**config.mk**
```make
export PLATFORM = ihp-sg13g2
export DESIGN_NAME = b12_tone_sched
export DESIGN_NICKNAME = d
export VERILOG_FILES = /design/src/rtl/b12_pkg.sv /design/src/rtl/b12_dur_timer.sv /design/src/rtl/b12_tone_sched.sv
export SDC_FILE = /design/constraint.sdc
export NUM_CORES = 1
export LEC_CHECK = 0
export ABC_AREA = 1
export BUFFER_PORTS_ARGS = -buffer_cell sg13g2_buf_2
export CELL_PAD_IN_SITES_DETAIL_PLACEMENT = 1
export CELL_PAD_IN_SITES_GLOBAL_PLACEMENT = 1
export CORE_MARGIN = 24
export CORE_UTILIZATION = 32
export DETAILED_ROUTE_END_ITERATION = 10
export GPL_ROUTABILITY_DRIVEN = 0
export HOLD_SLACK_MARGIN = 0.12
export PLACE_DENSITY_LB_ADDON = 0.1
export REMOVE_ABC_BUFFERS = 1
export SETUP_SLACK_MARGIN = 0.15
export SYNTH_ARGS = -nofsm -noshare
export SYNTH_HDL_FRONTEND = slang
export SYNTH_SLANG_ARGS = --single-unit
```
**constraint.sdc**
```tcl
create_clock -name clock -period 1.1 [get_ports clock]
set_input_delay 0.055 -clock clock [delete_from_list [all_inputs] [get_ports clock]]
set_output_delay 0.055 -clock clock [all_outputs]
set_load 0.03 [all_outputs]
```
**src/rtl/b12_pkg.sv**
```systemverilog
// Shared definitions for the b12 tone/LED scheduler: sound codes, LED patterns,
// scheduler state encoding and the code-to-LED decode.
package b12_pkg;

    localparam int DUR_W_DEF = 6;

    localparam logic [2:0] S_RED    = 3'd0;
    localparam logic [2:0] S_GREEN  = 3'd1;
    localparam logic [2:0] S_YELLOW = 3'd2;
    localparam logic [2:0] S_BLUE   = 3'd3;
    localparam logic [2:0] S_WIN    = 3'd4;
    localparam logic [2:0] S_LOSS   = 3'd5;

    localparam logic [3:0] LED_ON  = 4'b1111;
    localparam logic [3:0] LED_OFF = 4'b0000;

    typedef enum logic [1:0] {
        ST_IDLE = 2'd0,
        ST_ON   = 2'd1,
        ST_GAP  = 2'd2
    } sched_state_t;

    // Colour codes light their own LED, WIN lights all, LOSS and the unused codes stay dark.
    function automatic logic [3:0] led_decode(input logic [2:0] code);
        logic [3:0] led;
        led = LED_OFF;
        case (code)
            S_RED:    led = 4'b0001;
            S_GREEN:  led = 4'b0010;
            S_YELLOW: led = 4'b0100;
            S_BLUE:   led = 4'b1000;
            S_WIN:    led = LED_ON;
            default:  led = LED_OFF;
        endcase
        return led;
    endfunction

    function automatic logic code_audible(input logic [2:0] code);
        return (code <= S_LOSS);
    endfunction

endpackage

```
**src/rtl/b12_dur_timer.sv**
```systemverilog
// Down-counter used for both the on-time and the off-time of a note.
// Load wins over decrement; the count never wraps below zero.
module b12_dur_timer #(
    parameter int DUR_W = 6
) (
    input  logic             clock,
    input  logic             reset,
    input  logic             load,
    input  logic             dec,
    input  logic [DUR_W-1:0] load_val,
    output logic             zero,
    output logic [DUR_W-1:0] count
);

    logic [DUR_W-1:0] cnt_reg;

    always_ff @(posedge clock or posedge reset) begin
        if (reset) begin
            cnt_reg <= '0;
        end else if (load) begin
            cnt_reg <= load_val;
        end else if (dec && (cnt_reg != '0)) begin
            cnt_reg <= cnt_reg - 1'b1;
        end
    end

    assign zero  = (cnt_reg == '0);
    assign count = cnt_reg;

endmodule

```
**src/rtl/b12_tone_sched.sv**
```systemverilog
// Two-requester note scheduler driving the b12 speaker tone generator and LED bank.
// A has priority unless B has been starved STARVE_MAX times in a row.
module b12_tone_sched
    import b12_pkg::*;
#(
    parameter int DUR_W      = DUR_W_DEF,
    parameter int STARVE_MAX = 3
) (
    input  logic             clock,
    input  logic             reset,
    input  logic             abort,
    input  logic             a_valid,
    output logic             a_ready,
    input  logic [2:0]       a_sound,
    input  logic [DUR_W-1:0] a_on,
    input  logic [DUR_W-1:0] a_off,
    input  logic             b_valid,
    output logic             b_ready,
    input  logic [2:0]       b_sound,
    input  logic [DUR_W-1:0] b_on,
    input  logic [DUR_W-1:0] b_off,
    output logic             play,
    output logic [2:0]       sound,
    output logic [3:0]       nl,
    output logic             busy,
    output logic             gnt_id,
    output logic             done
);

    localparam int SW = (STARVE_MAX < 1) ? 1 : $clog2(STARVE_MAX + 1);
    localparam logic [SW-1:0] STARVE_LIM = SW'(STARVE_MAX);

    sched_state_t     state_reg, state_next;
    logic [2:0]       code_reg, code_next;
    logic [DUR_W-1:0] off_reg;
    logic [SW-1:0]    starve_reg;
    logic             play_reg, busy_reg, done_reg, gnt_id_reg;
    logic [3:0]       nl_reg;

    logic             idle, force_b, grant_a, grant_b, grant;
    logic             tmr_load, tmr_dec, tmr_zero;
    logic [DUR_W-1:0] tmr_val, tmr_count;

    assign idle    = (state_reg == ST_IDLE);
    assign force_b = b_valid && (starve_reg == STARVE_LIM);
    assign a_ready = idle && !abort && a_valid && !force_b;
    assign b_ready = idle && !abort && b_valid && (!a_valid || force_b);
    assign grant_a = a_ready;
    assign grant_b = b_ready;
    assign grant   = grant_a || grant_b;

    b12_dur_timer #(.DUR_W(DUR_W)) u_timer (
        .clock    (clock),
        .reset    (reset),
        .load     (tmr_load),
        .dec      (tmr_dec),
        .load_val (tmr_val),
        .zero     (tmr_zero),
        .count    (tmr_count)
    );

    always_comb begin
        state_next = state_reg;
        tmr_load   = 1'b0;
        tmr_dec    = 1'b0;
        tmr_val    = off_reg;
        code_next  = code_reg;
        case (state_reg)
            ST_IDLE: begin
                if (grant) begin
                    state_next = ST_ON;
                    tmr_load   = 1'b1;
                    tmr_val    = grant_b ? b_on : a_on;
                    code_next  = grant_b ? b_sound : a_sound;
                end
            end
            ST_ON: begin
                if (tmr_zero) begin
                    state_next = ST_GAP;
                    tmr_load   = 1'b1;
                end else begin
                    tmr_dec = 1'b1;
                end
            end
            ST_GAP: begin
                if (tmr_zero) begin
                    state_next = ST_IDLE;
                end else begin
                    tmr_dec = 1'b1;
                end
            end
            default: state_next = ST_IDLE;
        endcase
        // Abort drops the note; the timer contents are irrelevant once back in IDLE.
        if (abort) begin
            state_next = ST_IDLE;
        end
    end

    always_ff @(posedge clock or posedge reset) begin
        if (reset) begin
            state_reg  <= ST_IDLE;
            code_reg   <= '0;
            off_reg    <= '0;
            starve_reg <= '0;
            gnt_id_reg <= 1'b0;
            play_reg   <= 1'b0;
            nl_reg     <= LED_OFF;
            busy_reg   <= 1'b0;
            done_reg   <= 1'b0;
        end else begin
            state_reg <= state_next;
            code_reg  <= code_next;
            if (grant) begin
                off_reg    <= grant_b ? b_off : a_off;
                gnt_id_reg <= grant_b;
            end
            if (grant_b) begin
                starve_reg <= '0;
            end else if (grant_a && b_valid && (starve_reg != STARVE_LIM)) begin
                starve_reg <= starve_reg + 1'b1;
            end
            play_reg <= (state_next == ST_ON) && code_audible(code_next);
            nl_reg   <= (state_next == ST_ON) ? led_decode(code_next) : LED_OFF;
            busy_reg <= (state_next != ST_IDLE);
            done_reg <= (state_reg == ST_GAP) && tmr_zero && !abort;
        end
    end

    assign play   = play_reg;
    assign sound  = code_reg;
    assign nl     = nl_reg;
    assign busy   = busy_reg;
    assign gnt_id = gnt_id_reg;
    assign done   = done_reg;

endmodule
```
**ihp-sg13g2_excerpts/config.mk**
```make
# Excerpt of ihp-sg13g2/config.mk
# A value set with ?= is a default, which the design's own settings replace.
export DONT_USE_CELLS += \
sg13g2_lgcp_1 \
sg13g2_sighold \
sg13g2_slgcp_1 \
sg13g2_dfrbp_2
export IO_PLACER_V ?= Metal2
export IO_PLACER_H ?= Metal3
export MIN_ROUTING_LAYER    ?= Metal2
export MAX_ROUTING_LAYER    ?= Metal5
```
**ihp-sg13g2_excerpts/tech.lef**
```lef
# Excerpt of ihp-sg13g2/lef/sg13g2_tech.lef
LAYER Metal1
  TYPE ROUTING ;
  DIRECTION HORIZONTAL ;
  PITCH 0.42 ;
  WIDTH 0.16 ;
END Metal1
LAYER Metal2
  TYPE ROUTING ;
  DIRECTION VERTICAL ;
  PITCH 0.48 ;
  WIDTH 0.20 ;
END Metal2
LAYER Metal3
  TYPE ROUTING ;
  DIRECTION HORIZONTAL ;
  PITCH 0.42 ;
  WIDTH 0.20 ;
END Metal3
LAYER Metal4
  TYPE ROUTING ;
  DIRECTION VERTICAL ;
  PITCH 0.48 ;
  WIDTH 0.20 ;
END Metal4
LAYER Metal5
  TYPE ROUTING ;
  DIRECTION HORIZONTAL ;
  PITCH 0.42 ;
  WIDTH 0.20 ;
END Metal5
# Excerpt of ihp-sg13g2/lef/sg13g2_stdcell.lef
SITE CoreSite
  CLASS CORE ;
  SIZE 0.48 BY 3.78 ;
END CoreSite
```
**ihp-sg13g2_excerpts/setRC.tcl**
```tcl
# Excerpt of ihp-sg13g2/setRC.tcl
# kohm/um and pF/um, for estimates until the routed wires are extracted.
set_layer_rc -layer Metal2 -resistance 2.53519E-03 -capacitance 1.69121E-04
set_layer_rc -layer Metal3 -resistance 1.54329E-03 -capacitance 1.82832E-04
set_layer_rc -layer Metal4 -resistance 6.31424E-04 -capacitance 1.66454E-04
set_layer_rc -layer Metal5 -resistance 6.84051E-04 -capacitance 8.57431E-05
set_wire_rc -signal -resistance 2.07259E-03 -capacitance 1.73072E-04
set_wire_rc -clock -resistance 2.48603E-03 -capacitance 1.44812E-04
```
**ihp-sg13g2_excerpts/cells.lib**
```liberty
/* Excerpt of the cell library that the flow read, with its values unchanged. It holds, for a
   selection of cell families, the type with the most instances after synthesis of run 1. It also
   covers part of the worst setup path after layout of run 1. Some of that path's arcs have their
   delay table, with only the index points near the path's slews and loads. Other cells, attributes
   and tables are omitted. */
/* ihp-sg13g2/lib/sg13g2_stdcell_typ_1p20V_25C.lib */
library (sg13g2_stdcell_typ_1p20V_25C) {
  delay_model : table_lookup;
  capacitive_load_unit (1,pf);
  leakage_power_unit : "1pW";
  time_unit : "1ns";
  voltage_unit : "1V";
  nom_temperature : 25;
  nom_voltage : 1.2;
  operating_conditions (sg13g2_stdcell_typ_1p20V_25C) {
    process : 1;
    temperature : 25;
    voltage : 1.2;
  }
  lu_table_template (TIMING_DELAY_7x7ds1) {
    variable_1 : input_net_transition;
    variable_2 : total_output_net_capacitance;
  }
  cell (sg13g2_a21oi_2) {
    area : 14.5152;
    pin (Y) {
      direction : "output";
      function : "!((A1*A2)+B1)";
      timing () {
        related_pin : "A1";
        timing_sense : negative_unate;
        timing_type : combinational;
        cell_rise (TIMING_DELAY_7x7ds1) {
          index_1 ("0.0186, 0.0966, 0.174");
          index_2 ("0.001, 0.0468");
          values ( \
            "0.0426892, 0.17852", \
            "0.0672979, 0.210893", \
            "0.0802396, 0.238021" \
          );
        }
      }
    }
    pin (A1) {
      direction : "input";
      capacitance : 0.00581304;
    }
    pin (A2) {
      direction : "input";
      capacitance : 0.00608028;
    }
    pin (B1) {
      direction : "input";
      capacitance : 0.00564011;
    }
  }
  cell (sg13g2_buf_8) {
    area : 23.5872;
    pin (X) {
      direction : "output";
      function : "A";
      timing () {
        related_pin : "A";
        timing_sense : positive_unate;
        timing_type : combinational;
        cell_rise (TIMING_DELAY_7x7ds1) {
          index_1 ("0.0966, 0.174, 0.3294");
          index_2 ("0.001, 0.1872");
          values ( \
            "0.0936785, 0.167695", \
            "0.118276, 0.194256", \
            "0.153844, 0.234287" \
          );
        }
      }
    }
    pin (A) {
      direction : "input";
      capacitance : 0.00856578;
    }
  }
  cell (sg13g2_dfrbpq_1) {
    area : 48.9888;
    cell_leakage_power : 510.516;
    pin (Q) {
      direction : "output";
      function : "IQ";
    }
    pin (CLK) {
      direction : "input";
      capacitance : 0.00276968;
    }
    pin (D) {
      direction : "input";
      capacitance : 0.00141962;
    }
    pin (RESET_B) {
      direction : "input";
      capacitance : 0.00508666;
    }
    ff (IQ,IQN) {
      clear : "RESET_B'";
      clocked_on : "CLK";
      next_state : "D";
    }
  }
  cell (sg13g2_dfrbpq_2) {
    area : 50.8032;
    pin (Q) {
      direction : "output";
      function : "IQ";
      timing () {
        related_pin : "CLK";
        timing_sense : non_unate;
        timing_type : rising_edge;
        cell_fall (TIMING_DELAY_7x7ds1) {
          index_1 ("0.0186, 0.0966");
          index_2 ("0.001, 0.0468, 0.078");
          values ( \
            "0.166796, 0.229169, 0.264228", \
            "0.204373, 0.266674, 0.301771" \
          );
        }
      }
    }
    pin (CLK) {
      direction : "input";
      capacitance : 0.00277906;
    }
    pin (D) {
      direction : "input";
      capacitance : 0.00142328;
    }
    pin (RESET_B) {
      direction : "input";
      capacitance : 0.00513072;
    }
    ff (IQ,IQN) {
      clear : "RESET_B'";
      clocked_on : "CLK";
      next_state : "D";
    }
  }
  cell (sg13g2_nand2_1) {
    area : 7.2576;
    cell_leakage_power : 81.2456;
    pin (Y) {
      direction : "output";
      function : "!(A*B)";
    }
    pin (A) {
      direction : "input";
      capacitance : 0.00288593;
    }
    pin (B) {
      direction : "input";
      capacitance : 0.00297812;
    }
  }
  cell (sg13g2_nand2_2) {
    area : 10.8864;
    pin (Y) {
      direction : "output";
      function : "!(A*B)";
      timing () {
        related_pin : "A";
        timing_sense : negative_unate;
        timing_type : combinational;
        cell_fall (TIMING_DELAY_7x7ds1) {
          index_1 ("0.0186, 0.0966, 0.174");
          index_2 ("0.001, 0.0468");
          values ( \
            "0.027759, 0.128487", \
            "0.0486642, 0.169885", \
            "0.0604594, 0.205843" \
          );
        }
      }
    }
    pin (A) {
      direction : "input";
      capacitance : 0.00559162;
    }
    pin (B) {
      direction : "input";
      capacitance : 0.00571313;
    }
  }
  cell (sg13g2_nand3_1) {
    area : 9.072;
    pin (Y) {
      direction : "output";
      function : "!(A*B*C)";
      timing () {
        related_pin : "A";
        timing_sense : negative_unate;
        timing_type : combinational;
        cell_fall (TIMING_DELAY_7x7ds1) {
          index_1 ("0.0186, 0.0966");
          index_2 ("0.001, 0.0234, 0.039");
          values ( \
            "0.0439296, 0.180243, 0.273306", \
            "0.0694206, 0.217081, 0.310674" \
          );
        }
      }
    }
    pin (A) {
      direction : "input";
      capacitance : 0.00287977;
    }
    pin (B) {
      direction : "input";
      capacitance : 0.00300949;
    }
    pin (C) {
      direction : "input";
      capacitance : 0.00297917;
    }
  }
  cell (sg13g2_nor2_1) {
    area : 7.2576;
    cell_leakage_power : 82.9235;
    pin (Y) {
      direction : "output";
      function : "!(A+B)";
    }
    pin (A) {
      direction : "input";
      capacitance : 0.00304068;
    }
    pin (B) {
      direction : "input";
      capacitance : 0.00291906;
    }
  }
  cell (sg13g2_nor2_2) {
    area : 10.8864;
    pin (Y) {
      direction : "output";
      function : "!(A+B)";
      timing () {
        related_pin : "A";
        timing_sense : negative_unate;
        timing_type : combinational;
        cell_rise (TIMING_DELAY_7x7ds1) {
          index_1 ("0.0186, 0.0966, 0.174");
          index_2 ("0.001, 0.0234");
          values ( \
            "0.0393946, 0.106203", \
            "0.0627281, 0.136898", \
            "0.0745904, 0.16073" \
          );
        }
      }
    }
    pin (A) {
      direction : "input";
      capacitance : 0.00580332;
    }
    pin (B) {
      direction : "input";
      capacitance : 0.00560432;
    }
  }
  cell (sg13g2_o21ai_1) {
    area : 9.072;
    cell_leakage_power : 126.64;
    pin (Y) {
      direction : "output";
      function : "!((A1+A2)*B1)";
    }
    pin (A1) {
      direction : "input";
      capacitance : 0.00337155;
    }
    pin (A2) {
      direction : "input";
      capacitance : 0.0033406;
    }
    pin (B1) {
      direction : "input";
      capacitance : 0.00320963;
    }
  }
}
```
* Yosys cells after proc, flatten, opt, wreduce, memory -nomap -nowiden
Index checks and enable logic that the tools add are counted.
** Cells by class
- Add/subtract/negate cells :: 2
- Order comparisons :: 1
- Equality and inequality tests :: 9
- Muxes and demuxes :: 23
- Reduce and logical (&&, ||, !) cells :: 25
** Operator list (number)
- 6-bit 2-to-1 mux :: 6
- 4-bit case mux with 5 select lines :: 1
- 1-bit logical AND :: 12
- 2-bit 2-to-1 mux :: 6
- 3-bit 2-to-1 mux :: 3
- 3-bit by 2-bit equality test with 1-bit output (second input constant) :: 2
- 6-bit logical NOT :: 1
- 2-bit case mux with 3 select lines :: 1
- 2-bit nonzero test :: 3
- 6-bit nonzero test :: 1
- 6-bit by 1-bit subtractor with 6-bit output (second input constant) :: 1
- 2-bit by 1-bit equality test with 1-bit output (second input constant) :: 2
- 2-bit equality test (second input constant) :: 2
- 1-bit 2-to-1 mux :: 4
- 4-bit 2-to-1 mux :: 1
- 3-bit by 1-bit equality test with 1-bit output (second input constant) :: 1
- 3-bit equality test (second input constant) :: 1
- 3-bit <= comparator (second input constant) :: 1
- 1-bit logical NOT :: 3
- 3-bit logical NOT :: 1
- 2-bit by 1-bit adder with 2-bit output (second input constant) :: 1
- 2-bit logical NOT :: 1
- 1-bit logical OR :: 2
- 2-bit inequality test (second input constant) :: 1
- 2 further kinds :: 2
** Word-level totals
- Register bits after elaboration :: 27
- Input port bits :: 35
- Output and inout bits :: 13
- Logic and storage cells :: 70

* Logic depth before layout (Yosys ltp)
Gate-level depths: netlist of run 1.
- Depth in word-level cells :: 10
- Depth in mapped cells :: 10
- Depth with buffers taken out :: 10

* Cells and area by module
From an unflattened synthesis of run 1, not the netlist that was laid out.
** Second synthesis, totals
- Cells, all modules :: 217
- Area total of the unflattened synthesis :: 2866.7 sq um
** Modules (own cells, without submodules)
- b12_tone_sched :: instances 1, cells an instance 157, area each 2146.4 sq um, sequential area each 1028.8 sq um
- b12_dur_timer :: instances 1, cells an instance 60, area each 720.3 sq um, sequential area each 293.9 sq um

* Worst setup path before layout of run 1
No wires, ideal clock.
- Kind :: register to register
- From :: register state_reg[1]
- To :: register off_reg[0]
- Arrival :: 0.966 ns
- Setup slack :: 0.010 ns
- Cell stages (with the launch flop) :: 8
- Buffers on the path :: 1
- Cells stage by stage :: dfrbpq_1 > nor2_2 > nand3_1 > nor2_2 > buf_1 > nand2b_1 > nand2_1 > o21ai_1
** On the way
- Cells in the longest elaborated chain, start to end :: 5
- Elaborated cells between the ends (all ways) :: 8
- Those cells by class :: mux: 1; reduce/logical: 7
** RTL lines
- start, declared :: line b12_tone_sched.sv:33 : sched_state_t state_reg, state_next;
- start signal, assigned :: line b12_tone_sched.sv:112 : state_reg <= state_next;
- 2-bit logical NOT * :: line b12_tone_sched.sv:44 : assign idle = (state_reg == ST_IDLE);
- 1-bit logical AND * (3 in series) :: line b12_tone_sched.sv:47 : assign b_ready = idle && !abort && b_valid && (!a_valid || force_b);
- named net b_ready :: line b12_tone_sched.sv:18 : output logic b_ready,
- 6-bit 2-to-1 mux / 1-bit logical OR (equally long branches) :: line b12_tone_sched.sv:115, b12_tone_sched.sv:50
- end signal, assigned :: line b12_tone_sched.sv:115 : off_reg <= grant_b ? b_off : a_off;
- end, declared :: line b12_tone_sched.sv:35 : logic [DUR_W-1:0] off_reg;
The timed path passes the listed nets; every way through them passes the cells marked *.
A chain may end at the register's enable or synchronous reset.

* Worst setup path after layout of run 1
- From :: register state_reg[0]
- To :: register nl_reg[3] (netlist: nl[3])
** On the way
- Cells in the longest elaborated chain, start to end :: 10
- Elaborated cells between the ends (all ways) :: 25
- Those cells by class :: eq/ne: 7; mux: 10; reduce/logical: 8
** RTL lines
- 2-bit logical NOT * :: line b12_tone_sched.sv:44, b12_tone_sched.sv:68
- 1-bit logical AND :: line b12_tone_sched.sv:46, b12_tone_sched.sv:47
- 1-bit logical AND, on equally long branches (2 in series) :: line b12_tone_sched.sv:47, b12_tone_sched.sv:46
- 3-bit 2-to-1 mux / 1-bit logical OR (equally long branches) :: line b12_tone_sched.sv:74, b12_tone_sched.sv:50
- 3-bit 2-to-1 mux :: line b12_tone_sched.sv:70 : if (grant) begin
- 3-bit 2-to-1 mux * :: line b12_tone_sched.sv:68 : case (state_reg)
- named net code_next[0] :: line b12_tone_sched.sv:34 : logic [2:0] code_reg, code_next;
- 3-bit equality test, or another cell as far along :: line b12_pkg.sv:27 : case (code)
- 4-bit case mux with 5 select lines * :: line b12_pkg.sv:27
- 4-bit 2-to-1 mux * :: line b12_tone_sched.sv:124 : nl_reg <= (state_next == ST_ON) ? led_decode(code_next) : LED_OFF;
- end signal, assigned :: line b12_tone_sched.sv:124
- end, declared :: line b12_tone_sched.sv:38 : logic [3:0] nl_reg;
Marks and branches as above.

* Use of the excerpt's cells after synthesis of run 1
** Instances and area
- nand2_1 :: number 40, area of all instances 290.3 sq um
- nor2_1 :: number 28, area of all instances 203.2 sq um
- dfrbpq_1 :: number 27, area of all instances 1322.7 sq um
- o21ai_1 :: number 22, area of all instances 199.6 sq um
- nand3_1 :: number 9, area of all instances 81.6 sq um
- nand2_2 :: number 5, area of all instances 54.4 sq um
- nor2_2 :: number 5, area of all instances 54.4 sq um
- a21oi_2 :: number 1, area of all instances 14.5 sq um
- types not in the excerpt (15) :: number 63, area of all instances 527.9 sq um
- all cells :: number 200, area of all instances 2748.7 sq um

* Worst setup path after layout of run 1, arc by arc
Extracted parasitics: loads include the wires, and delays are computed at the effective capacitance, not at the whole load.
** Start of the path
- Kind :: register to register
- Clock arrival at the launching flip-flop :: 0.2001 ns
** Arc by arc
- dfrbpq_2 :: timing arc CLK -> Q, edge in and out rise -> fall, input wire delay 0.0000 ns, input slew 0.0530 ns, fanout 3, load 0.0140 pF, arc delay 0.2010 ns, arrival at the output 0.4011 ns
- nor2_2 :: timing arc A -> Y, edge in and out fall -> rise, input wire delay 0.0001 ns, input slew 0.0345 ns, fanout 2, load 0.0092 pF, arc delay 0.0690 ns, arrival at the output 0.4702 ns
- nand3_1 :: timing arc A -> Y, edge in and out rise -> fall, input wire delay 0.0001 ns, input slew 0.0557 ns, fanout 2, load 0.0183 pF, arc delay 0.1656 ns, arrival at the output 0.6359 ns
- nor2_2 :: timing arc B -> Y, edge in and out fall -> rise, input wire delay 0.0004 ns, input slew 0.1715 ns, fanout 2, load 0.0154 pF, arc delay 0.1251 ns, arrival at the output 0.7614 ns
- buf_8 :: timing arc A -> X, edge in and out rise -> rise, input wire delay 0.0001 ns, input slew 0.1032 ns, fanout 3, load 0.0242 pF, arc delay 0.1050 ns, arrival at the output 0.8664 ns
- nand2_2 :: timing arc A -> Y, edge in and out rise -> fall, input wire delay 0.0004 ns, input slew 0.0289 ns, fanout 1, load 0.0036 pF, arc delay 0.0364 ns, arrival at the output 0.9032 ns
- nand3_1 :: timing arc A -> Y, edge in and out fall -> rise, input wire delay 0.0000 ns, input slew 0.0253 ns, fanout 1, load 0.0062 pF, arc delay 0.0427 ns, arrival at the output 0.9460 ns
- nand2_2 :: timing arc A -> Y, edge in and out rise -> fall, input wire delay 0.0000 ns, input slew 0.0461 ns, fanout 6, load 0.0281 pF, arc delay 0.0988 ns, arrival at the output 1.0448 ns
- nor2_2 :: timing arc A -> Y, edge in and out fall -> rise, input wire delay 0.0001 ns, input slew 0.0956 ns, fanout 1, load 0.0068 pF, arc delay 0.0815 ns, arrival at the output 1.1264 ns
- nand2_2 :: timing arc A -> Y, edge in and out rise -> fall, input wire delay 0.0000 ns, input slew 0.0557 ns, fanout 2, load 0.0173 pF, arc delay 0.0770 ns, arrival at the output 1.2034 ns
- a21oi_2 :: timing arc A1 -> Y, edge in and out fall -> rise, input wire delay 0.0001 ns, input slew 0.0664 ns, fanout 1, load 0.0035 pF, arc delay 0.0656 ns, arrival at the output 1.2691 ns
** End of the path
- Arrival :: 1.2691 ns
- Required time :: 1.1779 ns
- Setup slack :: -0.0913 ns

==> results.txt, run 1 <==
The flow ran to the end, but the final reports show violations. The final reports fail on setup timing. Excluding fillers, the count of instances in the completed layout stands at 321. The worst-path cell with the longest stage delay was sg13g2_dfrbpq_2. Setup violations remaining at the end of the flow were counted as 14. The worst-path maximum fanout came out at 6. For this run, design rule violations remaining after detail routing come to 0. The critical path depth is 10, and the delay contributed by the slowest stage of the critical path is 0.20 ns. On the critical path the largest part of the delay comes from simple AND/OR/NAND/NOR gates. The maximum clock skew at final layout came out at 0.00559 ns. The library cell with the largest summed area after synthesis was sg13g2_dfrbpq_1. The tightest hold margin came out at 0.121 ns. The post-layout worst setup margin was -0.0913 ns. The count of yosys warnings during synthesis came out at 1.

The parity-gate share of the synthesized area counting xor and xnor cells works out to 0.0106. Including well taps, the total number of placed cells is 278. The worst setup path is captured at a flip-flop. The largest family of logic cells by synthesized area is simple AND/OR/NAND/NOR gates.

The net total in the final layout was 357; the fraction of synthesized area in multiplexers was 0. The compound-cell area share of the yosys netlist is 0.131, and the TritonCTS sink count is 27. The global routing usage summed across all routing layers came out at 0.0522.

The relative slew slack is 0.899. The first global-routing pass estimated 11.5 mm of wire. The cell area power density was 766 mW/mm^2. The switching power summed over all nets is 924 uW.

The later pin in the worst-skew pair is clocked with a latency of 0.20 ns. The logs give 0 for the number of hold-slack violations in the final timing report and 0 for the final antenna diode count. Summed over all layers, the global routing overflow is 0. The cell depth of the worst flop-to-flop path came out at 10.

The standard-cell row count is 23, and the switching power as a share of total power is 0.280. Among all cell types in the netlist, the one instantiated most often is sg13g2_nand2_1. The number of max-capacitance violations reported came out at 0.

The routed wirelength normalized by instance count was 24.2 um; the die footprint was 0.0198 sq mm. The prevailing post-synth register cell is sg13g2_dfrbpq_1. The worst path needs 1.19 ns of the cycle, external delays included. The count of buffers inserted at the top-level ports is 47, and the max-fanout violation count is 0. TritonCTS built the clock tree.

After synthesis the cells add up to 0.00275 sq mm. The critical path is of the reg -> reg type. Setup repair after global routing could not meet its margin everywhere. The number of synthesized register bits was 27. The area share of the largest cell type after synthesis came out at 0.481. The tools report the clock root buffer master as sg13g2_buf_4.

The number of global-route vias before repair is 1808. The combinational share of power was 0.347; the synthesized-area fraction occupied by and/or/nand/nor cells was 0.318. The routed layout has 1651 vias. The number of cells traversed by the worst hold path is 4.

The internal power of the cells totals 2.37 mW. The sequential area share after synthesis was 0.481. For this design the static power due to leakage is 238 nW. Synthesis produced a netlist whose cell count is 200. For the well tap count, the log shows 0. Entering global routing, the biggest net connects 9 pins. For the final count of pins violating max slew, the log shows 0. In the routed layout, each cell is associated on average with a via count of 5.14. Die outline width: 141 um. The total core area came out at 0.00805 sq mm. Buffers inserted during clock tree synthesis total 5. For the fraction of power consumed by the clock network, the log shows 0.124.

Data on the critical path arrives at its endpoint at 1.27 ns. After clock tree synthesis, the clock-pin slew on the worst setup and hold paths is 0.05 ns. The vertical extent of the die is 141 um. The path class of the lowest-slack min-delay path was in -> reg. The H-tree level count is 2.

After synthesis, the most frequently instantiated cells are sg13g2_nand2_1 (40), sg13g2_nor2_1 (28), sg13g2_dfrbpq_1 (27). The worst-case vdd ir drop was 15000 uV. Dividing the synthesized area by the synthesized cell count gives 13.7 sq um. The share of final-layout standard cells stronger than drive strength 1 was 0.417.

The period utilization was 1.08. The initial standard-cell utilization of the core came out at 0.341. Once detail routing completed, the nets flagged for antenna violations numbered 0. The count of buffering cells on the critical path with inverters included works out to 1. The part of the power in registers was 0.530. The first detailed-routing pass ran for 4 iterations. The area growth from synthesis to layout is 56.6%. For the initial antenna violation count, the log shows 0. The run gives 54 as the number of DRC violations after detailed-routing iteration 0. The critical path startpoint category was a flip-flop. The worst slack at placement was -0.115 ns. The critical path goes through nor2_2 -> nand3_1 -> nor2_2 -> buf_8 -> nand2_2 -> nand3_1 -> nand2_2 -> nor2_2 -> nand2_2 -> a21oi_2.

Wires add up to 7.76 mm. For the worst setup path, the data required time is 1.18 ns. During I/O placement, the number of pins put on the boundary was 48.

The HPWL after detailed placement was 5.56 mm; the maximum count of clock buffers along a single path was 2. The transition time at the pin with the least slew margin works out to 0.252 ns. In the post-synthesis netlist, the biggest area contributors are sg13g2_dfrbpq_1 (48%), sg13g2_nand2_1 (11%), sg13g2_nor2_1 (7.4%).

Based on the critical path, the design can be clocked at up to 839 MHz. After synthesis, the netlist uses 23 different library cells.
path summary, 6_finish.rpt:
path / startpoint / endpoint / slack [ns]
max in group asynchronous: reset / starve_reg[1] / 0.58
min in group asynchronous: reset / off_reg[3] / 0.19
worst min-delay path: b_off[4] / off_reg[4] / 0.12
worst min register to register: off_reg[2] / off_reg[2] / 0.31
worst max-delay path: state_reg[0] / nl[3] / -0.09
worst max register to register: state_reg[0] / nl[3] / -0.09
metrics by stage:
stage | power [mW] | setup TNS (ns) | instance area (sq um) | util
6_report | 3.30 | -0.711 | 4310 | 0.535
5_1_grt | 3.49 | -2.52 | 4310 | 0.535
4_1_cts | 3.21 | -0.100 | 4080 | 0.507
3_5_place_dp | 2.64 | -0.886 | 3420 | 0.425
3_3_place_gp | 2.64 | -0.524 | 3420 | 0.425
2_1_floorplan | 2.30 | -0.663 | 2710 | -
routing by layer:
layer | up-vias | wire, um | global-route usage
Metal5 | - | 0 | 0
Metal4 | 0 | 35 | 0
Metal3 | 8 | 3200 | 0.0826
Metal2 | 735 | 4520 | 0.132
Metal1 | 908 | - | -
layout by cell type (no fill, tap or decap), drive strengths merged, types with 3 or more instances in the layout:
cell	count
dlygate4sd3	13
nand3	9
nor3	5
inv	22
dfrbpq	27
nand2	45
buf	112
o21ai	22
a22oi	3
a21oi	12
nor2	33
nand2b	10
nor2b	4
power groups by stage:
| stage | sequential, mW | clock, mW | combinational, mW |
|---|---|---|---|
| 3_5_place_dp | 1.76 | 0 | 0.881 |
| 5_1_grt | 1.76 | 0.458 | 1.27 |
| 4_1_cts | 1.74 | 0.419 | 1.05 |
| 3_3_place_gp | 1.76 | 0 | 0.879 |
| 6_report | 1.75 | 0.407 | 1.14 |
| 2_1_floorplan | 1.81 | 0 | 0.490 |
what timing repair did:
item / CTS / global route
setup buffers: 20 / 4
hold endpoints to repair: 11 / 0
resized for setup: 40 / 32
endpoints found under the setup margin: 24 / 27
hold buffers: 13 / 0
pin swaps: 18 / 22
worst register-to-register path: stages, from the launching register on:
cell and delay [ns]:
sg13g2_dfrbpq_2 0.20, sg13g2_nor2_2 0.07, sg13g2_nand3_1 0.17, sg13g2_nor2_2 0.13
sg13g2_buf_8 0.11, sg13g2_nand2_2 0.04, sg13g2_nand3_1 0.04, sg13g2_nand2_2 0.10
sg13g2_nor2_2 0.08, sg13g2_nand2_2 0.08, sg13g2_a21oi_2 0.07
area by class of cell:
| class | count | area, sq um |
|---|---|---|
| Fill cell | 564 | 3750 |
| Sequential cell | 27 | 1330 |
| Timing Repair Buffer | 120 | 1360 |
| Multi-Input combinational cell | 147 | 1410 |
| Clock buffer | 5 | 72.6 |
| Clock inverter | 1 | 5.44 |
| Inverter | 21 | 129 |
cells by family (layout without fill, tap and decap cells):
logic type | after synthesis | count (layout)
xor gates and xnor gates | 2 | 2
DFF | 27 | 27
AOI/OAI and AO/OA | 38 | 38
and+or+nand+nor | 107 | 107
buffers and inverters | 26 | 147
Power figures use the tool's default switching activity.
==> run 2: changes to the inputs <==
--- a/config.mk
+++ b/config.mk
@@ -17,6 +17,7 @@
 export PLACE_DENSITY_LB_ADDON = 0.1
 export REMOVE_ABC_BUFFERS = 1
 export SETUP_SLACK_MARGIN = 0.15
+export SKIP_CTS_REPAIR_TIMING = 1
 export SYNTH_ARGS = -nofsm -noshare
 export SYNTH_HDL_FRONTEND = slang
 export SYNTH_SLANG_ARGS = --single-unit
==> constraint.sdc (replaced) <==
create_clock -name clock -period 1.17 [get_ports clock]
set_input_delay 0.0585 -clock clock [delete_from_list [all_inputs] [get_ports clock]]
set_output_delay 0.0585 -clock clock [all_outputs]
set_load 0.03 [all_outputs]
==> run 2 against run 1 <==
First-iteration DRC count grew 5.6%. The run still ends with setup timing unresolved. Global-route usage fell by 0.46 points. Die area is the same. Cell count down 3.1%. Sequential power decreased by 6%. Combinational power shrank 12%. Critical path depth grew 1. Utilization shrank 2.9 points. Sequential share of layout area rose by 1.8 points.
==> results.txt, run 2 (same netlist as run 1, synthesis figures left out) <==
The run finished, with violations left. The final reports fail on setup timing. The tree is rooted in a sg13g2_buf_4. The logs give 0.0776 (-0.00503) for the Metal3 track demand over resource in global routing and 2 (unchanged) for the H-tree level count. The total core area was 0.00805 sq mm (unchanged). Critical path startpoint category: a flip-flop.

The relative slew slack was 0.910 (+0.0103). The cell depth of the worst flop-to-flop path came out at 11 (+1). Final antenna diode count: 0 (unchanged). TritonCTS built the clock tree.

The vertical extent of the die is 141 um (unchanged), and the final design area excluding fillers is 0.00407 sq mm (-5.4%). The tools report the initial antenna violation count as 0 (unchanged). The placed instance count is 273 (-1.8%), and the clock period minus final worst setup slack is 1.22 ns (+0.0305 ns). The leakage dissipation is 243 nW (+1.9%), and the period utilization is 1.04 (-0.0387). The number of hold-slack violations in the final timing report was 0 (unchanged); the worst-case vdd ir drop was 10700 uV (-29%).

The clock edge transition at the registers on the reported setup and hold paths is 0.05 ns (about the same), and the HPWL after detailed placement is 5.60 mm (+0.67%). The setup path with the least slack is of type reg -> reg. The first-pass iteration count of the detailed router is 4 (unchanged). Path class of the lowest-slack min-delay path: in -> reg. The tools report the worst path required time as 1.24 ns (+0.06 ns).

The leading cell type in the layout, fill and taps excluded was sg13g2_buf_2. Area overhead of the layout relative to synthesis: 48.2%. The share of final-layout standard cells stronger than drive strength 1 works out to 0.350 (-0.0670). The worst register-to-register path begins at state_reg[1].

The maximum number of pins on one net before global-route repair is 9 (unchanged), and the net total in the final layout is 347 (-2.8%). I/O pin count: 48 (unchanged). For the tightest hold margin, the log shows 0.115 ns (-0.00643 ns).

In this run the critical register-to-register path is captured at nl[1]. For the number of vias in the routed layout, the log shows 1560 (-5.5%). The top achievable clock speed is 819 MHz (-2.5%). The TritonCTS sink count was 27 (unchanged).

The well tap count came out at 0 (unchanged). The tools report the maximum clock skew at final layout as 0.00343 ns (-0.00216 ns). In the layout the commonest cells are sg13g2_buf_2 (50), sg13g2_buf_1 (41), sg13g2_nand2_1 (36), sg13g2_dfrbpq_1 (24), sg13g2_o21ai_1 (22). The busiest layer in global routing is Metal2. The count of final setup violators is 7 (-7), and the mean number of vias per cell is 5.02 (-2.5%). The worst-path maximum fanout is 5 (-1), and the number of global-route vias before repair is 1650 (-8.7%). The run gives 0 (unchanged) as the max-fanout violation count. The end of the critical path was nl[1].

Die outline width: 141 um (unchanged). Setup repair after global routing could not meet its margin everywhere. For the total negative slack, the log shows -0.203 ns (+0.508 ns). The number of DRC violations after detailed-routing iteration 0 came out at 57 (+5.6%). The Metal2 layer usage reported by global route came out at 0.117 (-0.0146). The number of max-capacitance violations reported was 0 (unchanged); the clock buffer count from CTS was 5 (unchanged).

The worst setup path is captured at a flip-flop. The slack of the worst reg-to-reg path is -0.05 ns (+0.04 ns), and the standard-cell row count is 23 (unchanged). The initial standard-cell utilization of the core was 0.341 (unchanged); the Metal4 usage in global routing was 0 (unchanged). The first-pass GRT wire length was 10.3 mm (-11%); the final count of pins violating max slew was 0 (unchanged).

The sum of routed wire length over all layers was 7.06 mm (-8.9%). The run gives 0.00338 sq mm (-1.4%) as the standard cell area after detailed placement. Post-layout worst setup margin: -0.0517 ns (+0.0395 ns). The total global routing overflow was 0 (unchanged); the final cell count without fillers was 311 (-3.1%).

The transition time at the pin with the least slew margin is 0.227 ns (-0.0259 ns), and the number of routed nets with antenna violations is 0 (unchanged). The routed wirelength normalized by instance count works out to 22.7 um (-6.0%). The global routing usage summed across all routing layers was 0.0476 (-0.00460); the share of the core filled with cells in the final layout was 0.506 (-0.0288). The tools report the die footprint as 0.0198 sq mm (unchanged). The cell area power density was 733 mW/mm^2 (-4.3%); the post-route DRC violation count was 0 (unchanged). The hold path startpoint was b_off[2]. In this run the worst setup path begins at state_reg[1].

The clock latency reported for the late side of the worst-skew pair is 0.19 ns (about the same), and the maximum count of clock buffers along a single path is 2 (unchanged). The count of buffers inserted at the top-level ports was 47 (unchanged). Endpoint arrival time on the critical path: 1.29 ns (+0.02 ns).
[run 2: worst max-delay path, stage by stage, from the launching register on]
cell and delay, ns:
sg13g2_dfrbpq_2 0.20, sg13g2_nor2_2 0.06, sg13g2_nand3_1 0.16, sg13g2_nor2_2 0.13, sg13g2_buf_1 0.09, sg13g2_buf_1 0.07
sg13g2_nand2_1 0.04, sg13g2_nand3_1 0.05, sg13g2_nand2_2 0.10, sg13g2_nor2_2 0.07, sg13g2_nand2_2 0.07, sg13g2_a21oi_2 0.07
[run 2: area by class of cell]
cell class              instances  area (sq um)
fillers                       591          3980
multi-input cells             147          1380
flip-flops and latches         27          1330
repair buffers                110          1160
inverters                      21           131
clock buffers                   5          72.6
clock inverters                 1          5.44
[run 2: worst min-delay path by stage]
stage,endpoint,slack (ns),cells past startpoint
floorplan,busy,0.11,1
global placement,busy,0.23,2
detailed placement,busy,0.23,2
CTS,busy,0.02,2
global route,off_reg[2],0.12,3
finish,off_reg[2],0.11,3
[run 2: power breakdown]
group          internal, mW  switching (mW)
sequential             1.57          0.0725
clock                 0.161           0.184
combinational         0.463           0.537
total                  2.19           0.793
[run 2: per-layer routing]
layer,up-vias,routed length [um]
Metal3,10,2890
Metal1,890,-
Metal5,-,0
Metal2,660,4060
Metal4,0,105
[run 2: metrics by stage]
stage / total power, mW / worst slack, ns
global route: 3.17 / -0.125
detailed placement: 2.48 / -0.0706
finish: 2.98 / -0.0517
global placement: 2.47 / -0.112
floorplan: 2.16 / -0.0712
CTS: 2.83 / -0.268
==> run 3: changes to the inputs <==
--- a/config.mk
+++ b/config.mk
@@ -21,3 +21,4 @@
 export SYNTH_ARGS = -nofsm -noshare
 export SYNTH_HDL_FRONTEND = slang
 export SYNTH_SLANG_ARGS = --single-unit
+export TNS_END_PERCENT = 5
==> run 3 against run 2 <==
Non-clock buffer count shrank 10. Largest cell class is now flip-flops and latches. The flow still finishes with violations (setup timing). Critical path depth unchanged. Wire length is 0.13% higher. Clock skew hardly changed. Combinational power is 7% lower.
==> results.txt, run 3 (same netlist as run 1, synthesis figures left out) <==
The flow ran to the end, but the final reports show violations. The final reports fail on setup timing. The clock period minus final worst setup slack is 1.26 ns (+0.0377 ns), and the total global routing overflow is 0 (unchanged).

The final count of pins violating max slew was 0 (unchanged). The run gives 5 (-2) as the count of final setup violators. TritonCTS built the clock tree. In this run the critical register-to-register path is captured at nl[3]. For the clock latency reported for the late side of the worst-skew pair, the log shows 0.19 ns (about the same). Maximum number of pins on one net before global-route repair: 9 (unchanged). The worst path required time came out at 1.24 ns (about the same). The number of vias in the routed layout was 1535 (-1.6%). For the first-pass iteration count of the detailed router, the log shows 4 (unchanged). The worst setup path is captured at a flip-flop. The final cell count without fillers came out at 301 (-3.2%).

The cell depth of the worst flop-to-flop path works out to 11 (unchanged). The logs give -0.0895 ns (-0.0377 ns) for the post-layout worst setup margin and 598 (+1.2%) for the count of fill cells added during filler insertion. The worst setup path startpoint is state_reg[1]. For the number of hold-slack violations in the final timing report, the log shows 0 (unchanged). Setup repair after global routing could not meet its margin everywhere. The tools report the max-fanout violation count as 0 (unchanged). The endpoint arrival time on the critical path was 1.33 ns (+0.04 ns); the slack of the worst reg-to-reg path was -0.09 ns (-0.04 ns).

The run gives 0.0198 sq mm (unchanged) as the die footprint. The share of final-layout standard cells stronger than drive strength 1 came out at 0.289 (-0.0614). The tools report the maximum count of clock buffers along a single path as 2 (unchanged).

The tools report the HPWL after detailed placement as 5.60 mm (unchanged). The run gives 23 (unchanged) as the standard-cell row count. Leaving out fill and tap cells, the most frequent cells in the layout are sg13g2_buf_2 (50), sg13g2_nand2_1 (39), sg13g2_buf_1 (32), sg13g2_nor2_1 (25), sg13g2_dfrbpq_1 (25).

The die outline width is 141 um (unchanged). The tools report the initial standard-cell utilization of the core as 0.341 (unchanged). The placed instance count is 273 (unchanged), and the leakage dissipation is 252 nW (+4.0%). The relative slew slack came out at 0.909 (about the same). The area growth from synthesis to layout is 42.2%.

In this run the critical register-to-register path is launched from state_reg[1]. The clock buffer count from CTS is 5 (unchanged). Clock root buffer master: sg13g2_buf_4. The TritonCTS sink count is 27 (unchanged), and the cell area power density is 745 mW/mm^2 (+1.7%). Total negative slack: -0.293 ns (-0.0903 ns). The setup path with the least slack is of type reg -> reg. The hold path startpoint is b_off[4]. The number of global-route vias before repair is 1650 (unchanged). Worst-case vdd ir drop: 10600 uV (-0.80%). Worst-path maximum fanout: 6 (+1). The transition time at the pin with the least slew margin came out at 0.229 ns (+0.00221 ns). Count of buffers inserted at the top-level ports: 47 (unchanged). The period utilization is 1.08 (+0.0322), and the global routing usage summed across all routing layers is 0.0476 (unchanged).

The number of cells traversed by the worst hold path is 4 (+1). The well tap count was 0 (unchanged); the clock edge transition at the registers on the reported setup and hold paths was 0.05 ns (about the same). For the number of routed nets with antenna violations, the log shows 0 (unchanged). Leaving out fill and tap cells, the most frequent cell in the layout is sg13g2_buf_2.

The logs give 71 (+25%) for the number of DRC violations after detailed-routing iteration 0 and 7.07 mm (+0.13%) for the sum of routed wire length over all layers. The most critical setup path has its endpoint at nl[3]. In this run the worst hold path is classified as in -> reg. Routed wirelength normalized by instance count: 23.5 um (+3.5%). The tools report the final antenna diode count as 0 (unchanged). Net total in the final layout: 337 (-2.9%).

The run gives 2 (unchanged) as the H-tree level count. The run gives 794 MHz (-3.0%) as the top achievable clock speed. The worst setup path is launched from a flip-flop. The initial antenna violation count was 0 (unchanged).

The maximum clock skew at final layout came out at 0.00317 ns (-0.000263 ns). The mean number of vias per cell works out to 5.10 (+1.7%). The total core area was 0.00805 sq mm (unchanged). The vertical extent of the die was 141 um (unchanged). The post-route DRC violation count is 0 (unchanged), and the number of max-capacitance violations reported is 0 (unchanged).

The I/O pin count is 48 (unchanged), and the first-pass GRT wire length is 10.3 mm (unchanged).
-- run 3: how the worst min path moves through the flow --
stage                 endpoint  slack (ns)
detailed placement        busy        0.23
CTS                       busy        0.02
global route        off_reg[4]        0.15
global placement          busy        0.23
floorplan                 busy        0.11
finish              off_reg[4]        0.13
-- run 3: final cells by class --
cell class              count  area (sq um)  share of cell area
flip-flops and latches     27          1330               0.339
multi-input cells         147          1300               0.332
clock buffers               5          72.6              0.0186
repair buffers            100          1080               0.276
inverters                  21           127              0.0325
clock inverters             1          5.44             0.00139
-- run 3: through the flow --
stage	power [mW]	setup WS, ns	hold WS, ns	area, sq um	util
finish	2.91	-0.0895	0.133	3910	0.485
detailed placement	2.48	-0.0706	0.231	3380	0.419
CTS	2.83	-0.268	0.0190	3450	0.429
global placement	2.47	-0.112	0.231	3380	0.419
global route	3.10	-0.154	0.146	3910	0.485
floorplan	2.16	-0.0712	0.114	2710	-
-- run 3: metal layers --
layer   global-route usage  vias to the layer above  wire (um)
Metal1                   -                      871          -
Metal2               0.117                      658       4110
Metal3              0.0776                        6       2910
Metal4                   0                        0         55
Metal5                   0                        -          0
-- run 3: worst max-delay path: stages (launching register included) --
cell and delay (ns):
sg13g2_dfrbpq_2 0.20, sg13g2_nor2_2 0.07, sg13g2_nand3_1 0.16, sg13g2_nor2_2 0.16, sg13g2_buf_1 0.10, sg13g2_buf_1 0.07
sg13g2_nand2_1 0.04, sg13g2_nand3_1 0.05, sg13g2_nand2_2 0.10, sg13g2_nor2_2 0.07, sg13g2_nand2_2 0.07, sg13g2_a21oi_2 0.06
-- run 3: power breakdown --
group / switching (mW) / internal (mW)
Combinational: 0.507 / 0.422
Sequential: 0.0710 / 1.56
Clock: 0.187 / 0.161
